==> src/rtl/rc4_crack_scheduler.sv <==
// rc4_crack_scheduler: N-core supervisor for the RC4 brute-force key search.
// Splits 0..2**KEY_SPACE_BITS-1 into NUM_CORES equal slices, launches every
// core with a single pulse, halts all cores on the first hit and latches the
// winning key/core, and counts the cycles the search took (saturating).
// Optional feature macro: CRACK_TIMEOUT_EN. When defined, a search with no hit
// aborts after TIMEOUT_CYCLES-1 counted cycles and reports timed_out.
module rc4_crack_scheduler #(
  parameter int NUM_CORES      = 4,
  parameter int KEY_W          = 24,
  parameter int KEY_SPACE_BITS = 22,
  parameter int CNT_W          = 32,
  parameter int TIMEOUT_CYCLES = 2**30,
  localparam int IDX_W         = (NUM_CORES > 1) ? $clog2(NUM_CORES) : 1
) (
  input  logic                       clock,
  input  logic                       reset,
  input  logic                       start,
  output logic [NUM_CORES-1:0]       core_start,
  output logic [NUM_CORES*KEY_W-1:0] core_min_key,
  output logic [NUM_CORES*KEY_W-1:0] core_max_key,
  input  logic [NUM_CORES-1:0]       core_found,
  input  logic [NUM_CORES-1:0]       core_not_found,
  input  logic [NUM_CORES*KEY_W-1:0] core_key,
  output logic                       halt,
  output logic                       busy,
  output logic                       found,
  output logic                       not_found,
  output logic                       timed_out,
  output logic [KEY_W-1:0]           key,
  output logic [IDX_W-1:0]           winner_idx,
  output logic [CNT_W-1:0]           cycle_count
);

  localparam logic [2:0] S_IDLE      = 3'd0;
  localparam logic [2:0] S_LAUNCH    = 3'd1;
  localparam logic [2:0] S_SEARCH    = 3'd2;
  localparam logic [2:0] S_FOUND     = 3'd3;
  localparam logic [2:0] S_EXHAUSTED = 3'd4;

`ifdef CRACK_TIMEOUT_EN
  localparam bit TIMEOUT_ON = 1'b1;
`else
  localparam bit TIMEOUT_ON = 1'b0;
`endif

  localparam logic [CNT_W-1:0] TIMEOUT_LAST = CNT_W'(TIMEOUT_CYCLES - 1);

  // Slice size computed one bit wider so a full KEY_W-bit space still fits.
  localparam logic [KEY_W:0] SPACE = (KEY_W+1)'(1) << KEY_SPACE_BITS;
  localparam logic [KEY_W:0] SLICE = SPACE / (KEY_W+1)'(NUM_CORES);

  logic [2:0]           state_reg;
  logic [NUM_CORES-1:0] done_mask_reg;
  logic                 found_reg;
  logic                 not_found_reg;
  logic                 timed_out_reg;
  logic [KEY_W-1:0]     key_reg;
  logic [IDX_W-1:0]     winner_idx_reg;
  logic [CNT_W-1:0]     cycle_count_reg;

  logic [NUM_CORES-1:0] done_mask_next;
  logic [CNT_W-1:0]     cycle_count_next;
  logic [IDX_W-1:0]     hit_idx;
  logic [KEY_W-1:0]     hit_key;
  logic                 timeout_hit;
  logic                 launching;
  logic                 searching;

  // Constant slice bounds per core.
  generate
    for (genvar gi = 0; gi < NUM_CORES; gi++) begin : g_slice
      localparam logic [KEY_W:0] LO = SLICE * (KEY_W+1)'(gi);
      localparam logic [KEY_W:0] HI = LO + SLICE - (KEY_W+1)'(1);
      assign core_min_key[gi*KEY_W +: KEY_W] = LO[KEY_W-1:0];
      assign core_max_key[gi*KEY_W +: KEY_W] = HI[KEY_W-1:0];
    end
  endgenerate

  // Priority pick of the lowest-index core reporting a hit this cycle.
  always_comb begin
    hit_idx = '0;
    hit_key = '0;
    for (int i = NUM_CORES - 1; i >= 0; i--) begin
      if (core_found[i]) begin
        hit_idx = IDX_W'(i);
        hit_key = core_key[i*KEY_W +: KEY_W];
      end
    end
  end

  // Completion mask including this cycle's reports, saturating counter, timeout.
  always_comb begin
    done_mask_next   = done_mask_reg | core_found | core_not_found;
    cycle_count_next = (&cycle_count_reg) ? cycle_count_reg
                                          : cycle_count_reg + CNT_W'(1);
    timeout_hit      = TIMEOUT_ON && (cycle_count_reg == TIMEOUT_LAST);
  end

  // Supervisor FSM and result registers; a hit beats exhaustion beats timeout.
  always_ff @(posedge clock) begin
    if (reset) begin
      state_reg       <= S_IDLE;
      done_mask_reg   <= '0;
      found_reg       <= 1'b0;
      not_found_reg   <= 1'b0;
      timed_out_reg   <= 1'b0;
      key_reg         <= '0;
      winner_idx_reg  <= '0;
      cycle_count_reg <= '0;
    end else begin
      case (state_reg)
        S_IDLE, S_FOUND, S_EXHAUSTED: begin
          if (start) begin
            state_reg       <= S_LAUNCH;
            done_mask_reg   <= '0;
            found_reg       <= 1'b0;
            not_found_reg   <= 1'b0;
            timed_out_reg   <= 1'b0;
            key_reg         <= '0;
            winner_idx_reg  <= '0;
            cycle_count_reg <= '0;
          end
        end
        S_LAUNCH: begin
          state_reg <= S_SEARCH;
        end
        S_SEARCH: begin
          done_mask_reg   <= done_mask_next;
          cycle_count_reg <= cycle_count_next;
          if (|core_found) begin
            state_reg      <= S_FOUND;
            found_reg      <= 1'b1;
            key_reg        <= hit_key;
            winner_idx_reg <= hit_idx;
          end else if (&done_mask_next) begin
            state_reg     <= S_EXHAUSTED;
            not_found_reg <= 1'b1;
          end else if (timeout_hit) begin
            // Freeze the count at the limit that triggered the abort.
            state_reg       <= S_EXHAUSTED;
            timed_out_reg   <= 1'b1;
            cycle_count_reg <= cycle_count_reg;
          end
        end
        default: begin
          state_reg <= S_IDLE;
        end
      endcase
    end
  end

  // Status decoded straight from the state register; launch pulse masked by reset.
  always_comb begin
    launching   = (state_reg == S_LAUNCH);
    searching   = (state_reg == S_SEARCH);
    core_start  = {NUM_CORES{launching && !reset}};
    halt        = !(launching || searching);
    busy        = launching || searching;
    found       = found_reg;
    not_found   = not_found_reg;
    timed_out   = timed_out_reg;
    key         = key_reg;
    winner_idx  = winner_idx_reg;
    cycle_count = cycle_count_reg;
  end

endmodule
==> config.mk <==
export PLATFORM = asap7
export DESIGN_NAME = rc4_crack_scheduler
export DESIGN_NICKNAME = d
export VERILOG_FILES = /design/src/rtl/rc4_crack_scheduler.sv
export SDC_FILE = /design/constraint.sdc
export NUM_CORES = 1
export LEC_CHECK = 0
export ABC_AREA = 1
export BUFFER_PORTS_ARGS = -buffer_cell BUFx2_ASAP7_75t_R
export CELL_PAD_IN_SITES_DETAIL_PLACEMENT = 2
export CELL_PAD_IN_SITES_GLOBAL_PLACEMENT = 2
export CORE_MARGIN = 2.5
export CORE_UTILIZATION = 24
export CORNER = BC
export CTS_CLUSTER_DIAMETER = 40
export CTS_CLUSTER_SIZE = 16
export DETAILED_ROUTE_END_ITERATION = 10
export PLACE_DENSITY_LB_ADDON = 0.12
export SETUP_SLACK_MARGIN = 30.0
export SKIP_CTS_REPAIR_TIMING = 1
export SLEW_MARGIN = 20
export SYNTH_ARGS = -nofsm -noshare
export SYNTH_HDL_FRONTEND = slang
export SYNTH_SLANG_ARGS = --single-unit
==> constraint.sdc <==
# times in ps, capacitances in fF
create_clock -name clock -period 210 [get_ports clock]
set_clock_uncertainty 15 [all_clocks]
set_input_delay 10.5 -clock clock [delete_from_list [all_inputs] [get_ports clock]]
set_output_delay 10.5 -clock clock [all_outputs]
set_load 1 [all_outputs]
==> summary.txt, run 1 <==
Seq/Total Area, Yosys - 21.3%
I/O pin cnt - 366
drc violations - 0
Port-buffer cells - 172
Pwr Density - 19100 mW/mm^2
clk buf depth - 2
Skew-Pair Late Insertion Delay - 49 ps
net switching power - 0.000956 W
Die Y - 24.5 um
RSZ-0062 raised after global routing - true
area grow syn2layout - 44.1%
Design Area, Final - 132 sq um
Starting DRT DRC Count - 60
mapped cell area - 91.7 sq um
Ant. Diodes - 0
fin crit period - 214 ps
Worst setup SP type - flip-flop
area post-placement - 106 sq um
max cap viols - 0
f_max - 4670 MHz
Sw Share - 37.9%
synth unique cells - 27
hold path cells - 5
Setup CP Type - reg -> reg
Worst path slowest cell - DFFHQNx1
post-DR wirelength/cell - 2.67 um
stages on the worst setup path - 10
total number of yosys warnings - 1
crit-path leading delay family - buffers and inverters
Final Hold Viols - 0
Max stage delay on crit path - 47 ps
Routed WL - 4.00 mm
failing checks - negative setup slack
Avg Inst Size Synth - 0.105 sq um
internal power - 0.00157 W
number of cells on the worst reg-to-reg path - 10
synthesized instance count - 877
first-pass GRT wire length - 4.79 mm
max reg flops - 32
clock network power share - 20.2%
Hold WC Path Type - in -> reg
post-DP HPWL - 2.91 mm
status - finished, violations left
Pleak - 79.3 nW
Reg area - 19.6 sq um
WP buf/inv - 4
clock transition at the registers of the reported paths - 22 ps
Peak VDD IR - 7.98 mV
Pre-antenna DRT Iters - 4
CP arrival - 234 ps
Root Buffer - BUFx4
Site Rows - 71
CP max FO - 4
Filler Cell Count - 2551
Starting Density - 24.5%
Comb power frac - 55.3%
largest net degree at the start of global routing - 38
share of cells above drive strength 1 - 46.9%
Max Slew Vio Count - 0
fin crit share - 102%
total power - 0.00252 W
CTS tree - done
DR vias/cell - 5.69
grt ovf - 0
count of nets after finishing - 1455
ANT nets after route - 0
# setup viols final - 12
crit path cell chain - BUFx3 -> INVx2 -> NAND2x1 -> AOI21x1 -> AO21x2 -> OAI21x1 -> BUFx3 -> BUFx6f -> NAND2x2 -> AOI21x1
Core ar. - 374 sq um
fin worst setup slack - -4.16 ps
Die X - 24.5 um
area occupied by multi-input gates - 50.4 sq um
TritonCTS Sinks - 67
synthesized flop and latch total - 67
CP Capture Type - flip-flop
total number of vias - 8503
worst-margin pin slew - 106 ps
Critical Path RT - 230 ps
Reg power frac - 24.5%
Slew HR - 66.7%
die area - 602 sq um
Num CTS Buffers - 9
final RePlAce weighted congestion - 0.546
vias in the first global route - 7274
overall routing resource usage - 6.53%
htree depth - 3
path summary, 6_finish.rpt:
kind | slack, ps | to | startpoint
max | -4 | cycle_count[29]$_SDFFE_PP0P_ | state_reg[1]$_SDFFE_PP0P_
min | 2 | key[23]$_SDFFE_PP0P_ | core_found[0]
max reg2reg | -4 | cycle_count[29]$_SDFFE_PP0P_ | state_reg[1]$_SDFFE_PP0P_
min reg2reg | 22 | not_found$_SDFFE_PP0P_ | not_found$_SDFFE_PP0P_
routing by layer:
layer | GRT usage, % | wire (um) | up-vias
M1 | - | - | 3319
M2 | 11.2 | 1320 | 4430
M3 | 11.4 | 1790 | 536
M4 | 6.76 | 601 | 214
M5 | 3.16 | 280 | 4
M6 | 0.0599 | 3 | 0
M7 | 0 | 0 | -
layout make-up:
cell class,instances,area share (%)
multi-input combinational,438,38.1
timing repair buffer,502,30.8
sequential,67,14.8
tie,193,6.39
inverter,137,4.78
tap,142,3.13
clock buffer,12,1.69
clock inverter,3,0.188
metrics by stage:
step | setup WS [ps] | instances | utilization, % | hold WS [ps] | setup TNS (ps)
floorplan | 0.0456 | 1068 | - | 3.06 | 0
global placement | 6.00 | 1215 | 28.4 | 20.1 | 0
detailed placement | 3.52 | 1215 | 28.4 | 19.9 | 0
CTS | -35.7 | 1230 | 29.0 | -37.5 | -66.9
global route | -15.0 | 1494 | 35.4 | -0.694 | -221
finish | -4.16 | 1494 | 35.4 | 1.68 | -35.0
worst register-to-register path: cells and delay by family, from the launching register on:
family          cells  stage delay, ps
compound gates      4              57
buf+inv             4              64
flops               1              47
simple gates        2              19
power groups by stage:
stage	clock network [W]	registers (W)	logic (W)
after CTS	0.000522	0.000615	0.000873
after floorplan	0	0.000633	0.000756
after global routing	0.000535	0.000621	0.00146
after detailed placement	0	0.000635	0.000870
after global placement	0	0.000634	0.000871
final	0.000510	0.000618	0.00139
cells in the mapped netlist:
library cell	instances	area share [%]
NOR2x1	57	5.4
BUFx6f	2	0.32
DFFHQNx1	67	21
TIEHIx1	1	0.048
NOR3x1	12	2.1
NOR2x2	8	1.3
BUFx3	3	0.29
OR3x1	28	2.7
NAND3x1	10	1.7
INVx1	128	6.1
NAND2x1	91	8.7
AO21x1	30	2.9
AOI21x1	75	9.5
AND3x1	5	0.48
BUFx12f	1	0.29
INVx2	9	0.57
NAND2x2	14	2.2
TIELOx1	1	0.048
OA21x2	9	1.0
AO22x1	23	3.3
XOR2x2	9	1.6
OAI21x1	21	2.7
AND2x2	21	2.0
BUFx2	227	18
AOI22x1	1	0.16
OR4x1	1	0.11
AOI221x1	23	5.1
kinds of logic (layout without fill, tap and decap cells):
| group | count (synthesis) | after routing | share of synthesized area [%] |
|---|---|---|---|
| xor gates and xnor gates | 9 | 9 | 1.57 |
| other | 2 | 193 | 0.0954 |
| AOI/OAI and AO/OA | 182 | 182 | 24.7 |
| DFF | 67 | 67 | 21.3 |
| buffers and inverters | 370 | 654 | 25.6 |
| and+or+nand+nor | 247 | 247 | 26.7 |
cells in the final DEF (no fill, tap or decap), types with 9 or more instances in the layout:
master,count
BUFx2,403
INVx1,117
TIELOx1,105
TIEHIx1,88
AOI21x1,75
NAND2x1,72
BUFx3,71
DFFHQNx1,62
NOR2x1,47
NAND2x2,33
AO21x1,29
OR3x1,28
AO22x1,23
AOI221x1,23
AND2x2,21
OAI21x1,21
INVx2,18
NOR2x2,18
BUFx6f,17
NOR3x1,12
NAND3x1,10
XOR2x2,9
OA21x2,9
BUFx4,9
BUFx12f,9
(Power assumes the default switching activity.)
==> run 2: changes to the inputs <==
--- a/config.mk
+++ b/config.mk
@@ -5,16 +5,15 @@
 export SDC_FILE = /design/constraint.sdc
 export NUM_CORES = 1
 export LEC_CHECK = 0
-export ABC_AREA = 1
-export BUFFER_PORTS_ARGS = -buffer_cell BUFx2_ASAP7_75t_R
 export CELL_PAD_IN_SITES_DETAIL_PLACEMENT = 2
 export CELL_PAD_IN_SITES_GLOBAL_PLACEMENT = 2
 export CORE_MARGIN = 2.5
-export CORE_UTILIZATION = 24
+export CORE_UTILIZATION = 31
 export CORNER = BC
 export CTS_CLUSTER_DIAMETER = 40
 export CTS_CLUSTER_SIZE = 16
 export DETAILED_ROUTE_END_ITERATION = 10
+export DONT_BUFFER_PORTS = 1
 export PLACE_DENSITY_LB_ADDON = 0.12
 export SETUP_SLACK_MARGIN = 30.0
 export SKIP_CTS_REPAIR_TIMING = 1
==> run 2 against run 1 <==
Against the previous run: the flow finishes with violations (negative hold slack, negative setup slack); total power shrank 16%; register-to-register slack worse by 26 ps; first-iteration DRC count grew to 3.6 times the previous value; sequential power decreased by 1%; clock power fell by 35%; via count is 24% lower; combinational power shrank 16%; largest power group unchanged; sequential share of layout area increased by 6.6 points; critical path depth fell by 4; critical endpoint is now cycle_count[5]$_SDFFE_PP0P_.
==> summary.txt, run 2 <==
Die X - 20.2 um (-18%)
fin crit period - 240 ps (+26.2 ps)
synthesized flop and latch total - 67 (unchanged)
vias in the first global route - 5396 (-26%)
Comb power frac - 55.5% (+0.2 points)
Slew HR - 63.1% (-3.6 points)
ANT nets after route - 0 (unchanged)
total power - 0.00211 W (-16%)
CTS tree - done
Port-buffer cells - 0 (-100%)
flop-to-flop setup slack - -30 ps (-26 ps)
Sw Share - 36.5% (-1.4 points)
first-pass GRT wire length - 3.71 mm (-23%)
post-DR wirelength/cell - 3.23 um (+21%)
Core ar. - 225 sq um (-40%)
Pwr Density - 23100 mW/mm^2 (+21%)
f_max - 4160 MHz (-11%)
Max Slew Vio Count - 0 (unchanged)
Peak VDD IR - 7.45 mV (-6.7%)
max cap viols - 0 (unchanged)
Synth area leaders - DFFHQNx1 27%, BUFx2 23%, AO221x1 5.5%, AND2x2 5.3%, OA22x2 4.7%
synth unique cells - 36 (+33%)
status - finished, violations left
FF-to-FF Start - cycle_count[20]$_SDFFE_PP0P_
area grow syn2layout - 27.6%
htree depth - 3 (unchanged)
Root Buffer - BUFx4
clock network power share - 15.7% (-4.5 points)
end of the worst register-to-register path - cycle_count[5]$_SDFFE_PP0P_
Site Rows - 55 (-23%)
I/O pin cnt - 366 (unchanged)
synthesized instance count - 657 (-25%)
commonest non-fill, non-tap cell in the layout - BUFx2
Hold WC Path Type - in -> reg
M2 wire length - 973 um (-26%)
count of nets after finishing - 1004 (-31%)
worst-margin pin slew - 118 ps (+11.5 ps)
Worst Hold Margin - -53.8 ps (-55.4 ps)
Reg area - 19.6 sq um (-0.22%)
fin crit share - 114% (+12 points)
end point of the critical path - cycle_count[5]$_SDFFE_PP0P_
Routed WL - 3.26 mm (-18%)
fin worst setup slack - -30.3 ps (-26.2 ps)
Pre-antenna DRT Iters - 4 (unchanged)
grt ovf - 0 (unchanged)
pre-CTS WS - -38.9 ps (-42.5 ps)
net switching power - 0.000771 W (-19%)
commonest cells in the netlist - 225 x BUFx2, 72 x INVx1, 67 x DFFHQNx1
Worst setup SP type - flip-flop
Filler Cell Count - 1591 (-38%)
Reg power frac - 28.8% (+4.3 points)
hold path cells - 1 (-4)
total number of vias - 6495 (-24%)
most frequent cells in the layout - 170 x BUFx2, 105 x TIELOx1, 88 x TIEHIx1
max reg flops - 32 (unchanged)
RSZ-0062 raised after global routing - true
clock transition at the registers of the reported paths - 16 ps (-6 ps)
drc violations - 0 (unchanged)
Final Hold Viols - 39 (+39)
largest net degree at the start of global routing - 30 (-21%)
area leader, netlist - DFFHQNx1
failing checks - negative hold slack, negative setup slack
CP Capture Type - flip-flop
CP max FO - 6 (+2)
Starting Density - 31.8% (+7.3 points)
crit path launch - cycle_count[20]$_SDFFE_PP0P_
Die Y - 20.2 um (-18%)
number of cells on the worst reg-to-reg path - 6 (-4)
die area - 407 sq um (-32%)
Synth top area share - 27.3% (+6.0 points)
M3 Wirelength - 1.40 mm (-22%)
ys async rst share - 0% (unchanged)
area occupied by multi-input gates - 32.9 sq um (-35%)
Pleak - 57.7 nW (-27%)
Placed Cells incl. Taps - 800 (-34%)
Skew-Pair Late Insertion Delay - 47 ps (-2 ps)
# setup viols final - 55 (+43)
Num CTS Buffers - 9 (unchanged)
overall routing resource usage - 7.49% (+0.95 points)
TritonCTS Sinks - 67 (unchanged)
Ant. Diodes - 0 (unchanged)
Seq/Total Area, Yosys - 27.3% (+6.0 points)
clk buf depth - 2 (unchanged)
mapped cell area - 71.5 sq um (-22%)
M4 WL post-DR - 546 um (-9.2%)
Critical Path RT - 240 ps (+10 ps)
share of cells above drive strength 1 - 44.1% (-2.8 points)
DR vias/cell - 6.42 (+13%)
CP arrival - 271 ps (+36 ps)
Avg Inst Size Synth - 0.109 sq um (+4.1%)
final RePlAce weighted congestion - 0.522 (-4.3%)
total number of yosys warnings - 1 (unchanged)
post-DP HPWL - 2.28 mm (-22%)
most instantiated library cell after synthesis - BUFx2
non-filler cells in the finished layout - 1011 (-32%)
ys flop type - DFFHQNx1
Starting DRT DRC Count - 217 (+260%)
Setup CP Type - reg -> reg
internal power - 0.00134 W (-15%)
## run 2: power by group through the flow
stage | combinational [W] | sequential [W] | clock, W
after global routing | 0.00122 | 0.000611 | 0.000352
after detailed placement | 0.000794 | 0.000626 | 0
after CTS | 0.000797 | 0.000608 | 0.000338
after floorplan | 0.000750 | 0.000631 | 0
final | 0.00117 | 0.000609 | 0.000331
after global placement | 0.000791 | 0.000625 | 0
## run 2: logic make-up (layout without fill, tap and decap cells)
| logic type | after synthesis | in the layout | synth area share (%) |
|---|---|---|---|
| compound gates | 152 | 152 | 27.0 |
| xor+xnor | 3 | 3 | 0.673 |
| buf+inv | 301 | 351 | 28.0 |
| flops | 67 | 67 | 27.3 |
| other cells | 2 | 193 | 0.122 |
| simple gates | 132 | 135 | 16.9 |
## run 2: through the flow
stage                     setup TNS (ps)  util [%]  area, sq um  hold WS, ps
after floorplan                    -1087         -         80.5         6.60
after global placement             -1093      32.5         73.0        -3.53
after detailed placement           -1153      32.5         73.0        -3.13
after CTS                          -1070      33.2         74.5        -56.4
after global routing               -1236      40.6         91.2        -57.9
final                               -883      40.6         91.2        -53.8
## run 2: area by class of cell
type	count	area share, %
multi-input cells	290	36.1
well taps	110	3.52
flip-flops and latches	67	21.4
repair buffers	264	24.5
clock buffers	14	1.60
clock inverters	1	0.0799
tie cells	193	9.25
inverters	72	3.50
## run 2: metal layers
metal | vias to the layer above | GRT usage [%]
M1 | 2359 | -
M2 | 3247 | 12.5
M3 | 646 | 13.3
M4 | 241 | 6.82
M5 | 2 | 4.69
M6 | 0 | 0
M7 | - | 0
## run 2: worst min-delay path by stage
stage                      from                           end  slack, ps
after global routing      reset  cycle_count[29]$_SDFFE_PP0P_        -58
after global placement    reset  cycle_count[14]$_SDFFE_PP0P_         -4
after detailed placement  reset  cycle_count[29]$_SDFFE_PP0P_         -3
final                     reset  cycle_count[29]$_SDFFE_PP0P_        -54
after CTS                 reset  cycle_count[29]$_SDFFE_PP0P_        -56
after floorplan           start     state_reg[2]$_SDFFE_PP0P_          7
## run 2: worst max-delay path, stage by stage, from the launching register on
cell      delay, ps
DFFHQNx1         39
OR4x1            33
OR5x1            38
OR3x2            34
OA211x2          37
AO21x1           17
OA211x2          25
==> run 3: changes to the inputs <==
--- a/config.mk
+++ b/config.mk
@@ -5,10 +5,8 @@
 export SDC_FILE = /design/constraint.sdc
 export NUM_CORES = 1
 export LEC_CHECK = 0
-export CELL_PAD_IN_SITES_DETAIL_PLACEMENT = 2
-export CELL_PAD_IN_SITES_GLOBAL_PLACEMENT = 2
 export CORE_MARGIN = 2.5
-export CORE_UTILIZATION = 31
+export CORE_UTILIZATION = 50
 export CORNER = BC
 export CTS_CLUSTER_DIAMETER = 40
 export CTS_CLUSTER_SIZE = 16
==> run 3 against run 2 <==
Against the previous run: the run still ends with negative hold slack, negative setup slack unresolved; combinational power about the same; non-clock buffer count decreased by 6; clock-buffer cell count increased by 1; hold slack got worse by 2.4 ps; setup slack got worse by 1.0 ps; sequential share of layout area increased by 0.23 points; sequential cell count unchanged; sequential power about the same; final cell count decreased by 3.0%; critical endpoint unchanged.
==> summary.txt, run 3 (synthesis results as in run 2) <==
Routed WL - 2.74 mm (-16%)
Filler Cell Count - 710 (-55%)
Ant. Diodes - 0 (unchanged)
internal power - 0.00142 W (+5.7%)
I/O pin cnt - 366 (unchanged)
max cap viols - 0 (unchanged)
status - finished, violations left
first-pass GRT wire length - 3.20 mm (-14%)
Pwr Density - 24000 mW/mm^2 (+3.6%)
count of nets after finishing - 998 (-0.60%)
Port-buffer cells - 0 (unchanged)
crit path cell chain - OR5x1 -> OR4x2 -> OR3x2 -> OA211x2 -> AO21x1 -> OA211x2
die area - 288 sq um (-29%)
most frequent CP cell - OA211x2
Slew HR - 64.1% (+0.98 points)
DR vias/cell - 6.73 (+4.8%)
Root Buffer - BUFx4
Reg power frac - 28.1% (-0.7 points)
htree depth - 3 (unchanged)
clk buf depth - 2 (unchanged)
commonest non-fill, non-tap cell in the layout - BUFx2
Critical Path RT - 240 ps (about the same)
worst-margin pin slew - 115 ps (-3.12 ps)
fin crit share - 115% (+0.49 points)
pre-CTS WS - -34.8 ps (+4.14 ps)
f_max - 4140 MHz (-0.43%)
clock transition at the registers of the reported paths - 18 ps (about the same)
Worst setup SP type - flip-flop
Sw Share - 34.6% (-2.0 points)
share of cells above drive strength 1 - 44.0% (about the same)
M2 wire length - 758 um (-22%)
net switching power - 0.000749 W (-2.9%)
Site Rows - 43 (-22%)
M4 WL post-DR - 505 um (-7.5%)
fin worst setup slack - -31.4 ps (-1.03 ps)
post-DP HPWL - 2.01 mm (-12%)
crit-path leading delay family - simple AND/OR/NAND/NOR gates
total number of vias - 6603 (+1.7%)
max reg flops - 32 (unchanged)
Peak VDD IR - 8.08 mV (+8.4%)
largest net degree at the start of global routing - 32 (+6.7%)
Die X - 17.0 um (-16%)
non-filler cells in the finished layout - 981 (-3.0%)
WP buf/inv - 0 (unchanged)
grt ovf - 0 (unchanged)
Max stage delay on crit path - 40 ps (about the same)
Final Hold Viols - 41 (+5.1%)
CP Capture Type - flip-flop
RSZ-0062 raised after global routing - true
# setup viols final - 32 (-42%)
Setup CP Type - reg -> reg
post-DR wirelength/cell - 2.80 um (-13%)
Hold WC Path Type - in -> reg
area grow syn2layout - 26.3%
CTS tree - done
ANT nets after route - 0 (unchanged)
Worst Hold Margin - -56.1 ps (-2.37 ps)
CP arrival - 272 ps (about the same)
Pre-antenna DRT Iters - 4 (unchanged)
top routing layer used - M5
Comb power frac - 53.9% (-1.6 points)
Max Slew Vio Count - 0 (unchanged)
failing checks - negative hold slack, negative setup slack
Layout Utilization - 65.5% (+25 points)
Starting Density - 51.8% (+20 points)
Skew-Pair Late Insertion Delay - 47 ps (about the same)
final RePlAce weighted congestion - 0.550 (+5.4%)
TritonCTS Sinks - 67 (unchanged)
overall routing resource usage - 9.14% (+1.6 points)
Num CTS Buffers - 9 (unchanged)
most frequent cells in the layout - 167 x BUFx2, 105 x TIELOx1, 88 x TIEHIx1
Pleak - 56.8 nW (-1.5%)
Core ar. - 138 sq um (-39%)
Placed Cells incl. Taps - 775 (-3.1%)
Die Y - 17.0 um (-16%)
Worst path slowest cell - OR5x1
clock network power share - 18.0% (+2.3 points)
vias in the first global route - 4973 (-7.8%)
drc violations - 0 (unchanged)
fin crit period - 241 ps (+1.03 ps)
M3 Wirelength - 1.18 mm (-16%)
CP max FO - 6 (unchanged)
Starting DRT DRC Count - 184 (-15%)
## run 3: cell count changes in the layout (fill, tap and decap cells not counted), sizes merged
| cell | delta |
|---|---|
| INV | -1 |
| BUF | -5 |
## run 3: layout make-up
| class | instances | area, sq um | share of cell area, % |
|---|---|---|---|
| Clock buffer | 15 | 1.88 | 2.08 |
| Inverter | 72 | 3.19 | 3.54 |
| Sequential cell | 67 | 19.6 | 21.7 |
| Tap cell | 86 | 2.51 | 2.78 |
| Tie cell | 193 | 8.44 | 9.35 |
| Timing Repair Buffer | 258 | 21.8 | 24.1 |
| Multi-Input combinational cell | 290 | 32.9 | 36.5 |
## run 3: through the flow
stage | area [sq um] | power (W) | hold slack (ps) | TNS (ps)
floorplan | 80.5 | 0.00138 | 6.60 | -1087
global placement | 72.2 | 0.00142 | -5.35 | -962
detailed placement | 72.2 | 0.00143 | -4.98 | -952
CTS | 74.1 | 0.00181 | -56.4 | -825
global route | 90.3 | 0.00222 | -57.8 | -888
finish | 90.3 | 0.00216 | -56.1 | -758
## run 3: final timing paths
path / from / to / slack [ps] / depth (start not counted)
setup reg to reg: cycle_count[7]$_SDFFE_PP0P_ / cycle_count[5]$_SDFFE_PP0P_ / -31 / 6
hold / removal: reset / cycle_count[9]$_SDFFE_PP0P_ / -56 / 1
hold reg to reg: winner_idx[1]$_SDFFE_PP0P_ / winner_idx[1]$_SDFFE_PP0P_ / 31 / 2
setup / recovery: cycle_count[7]$_SDFFE_PP0P_ / cycle_count[5]$_SDFFE_PP0P_ / -31 / 6
## run 3: per-layer routing
metal  vias up  track usage (%)
M6           0                0
M4         241             7.31
M3         812             16.9
M7           -                0
M2        3203             15.2
M1        2347                -
M5           0             6.05
## run 3: power by group through the flow
| stage | Combinational, W | Sequential, W | Clock (W) |
|---|---|---|---|
| after floorplan | 0.000750 | 0.000631 | 0 |
| after global placement | 0.000802 | 0.000623 | 0 |
| after detailed placement | 0.000803 | 0.000623 | 0 |
| after CTS | 0.000806 | 0.000605 | 0.000395 |
| after global routing | 0.00121 | 0.000609 | 0.000409 |
| final | 0.00117 | 0.000607 | 0.000390 |
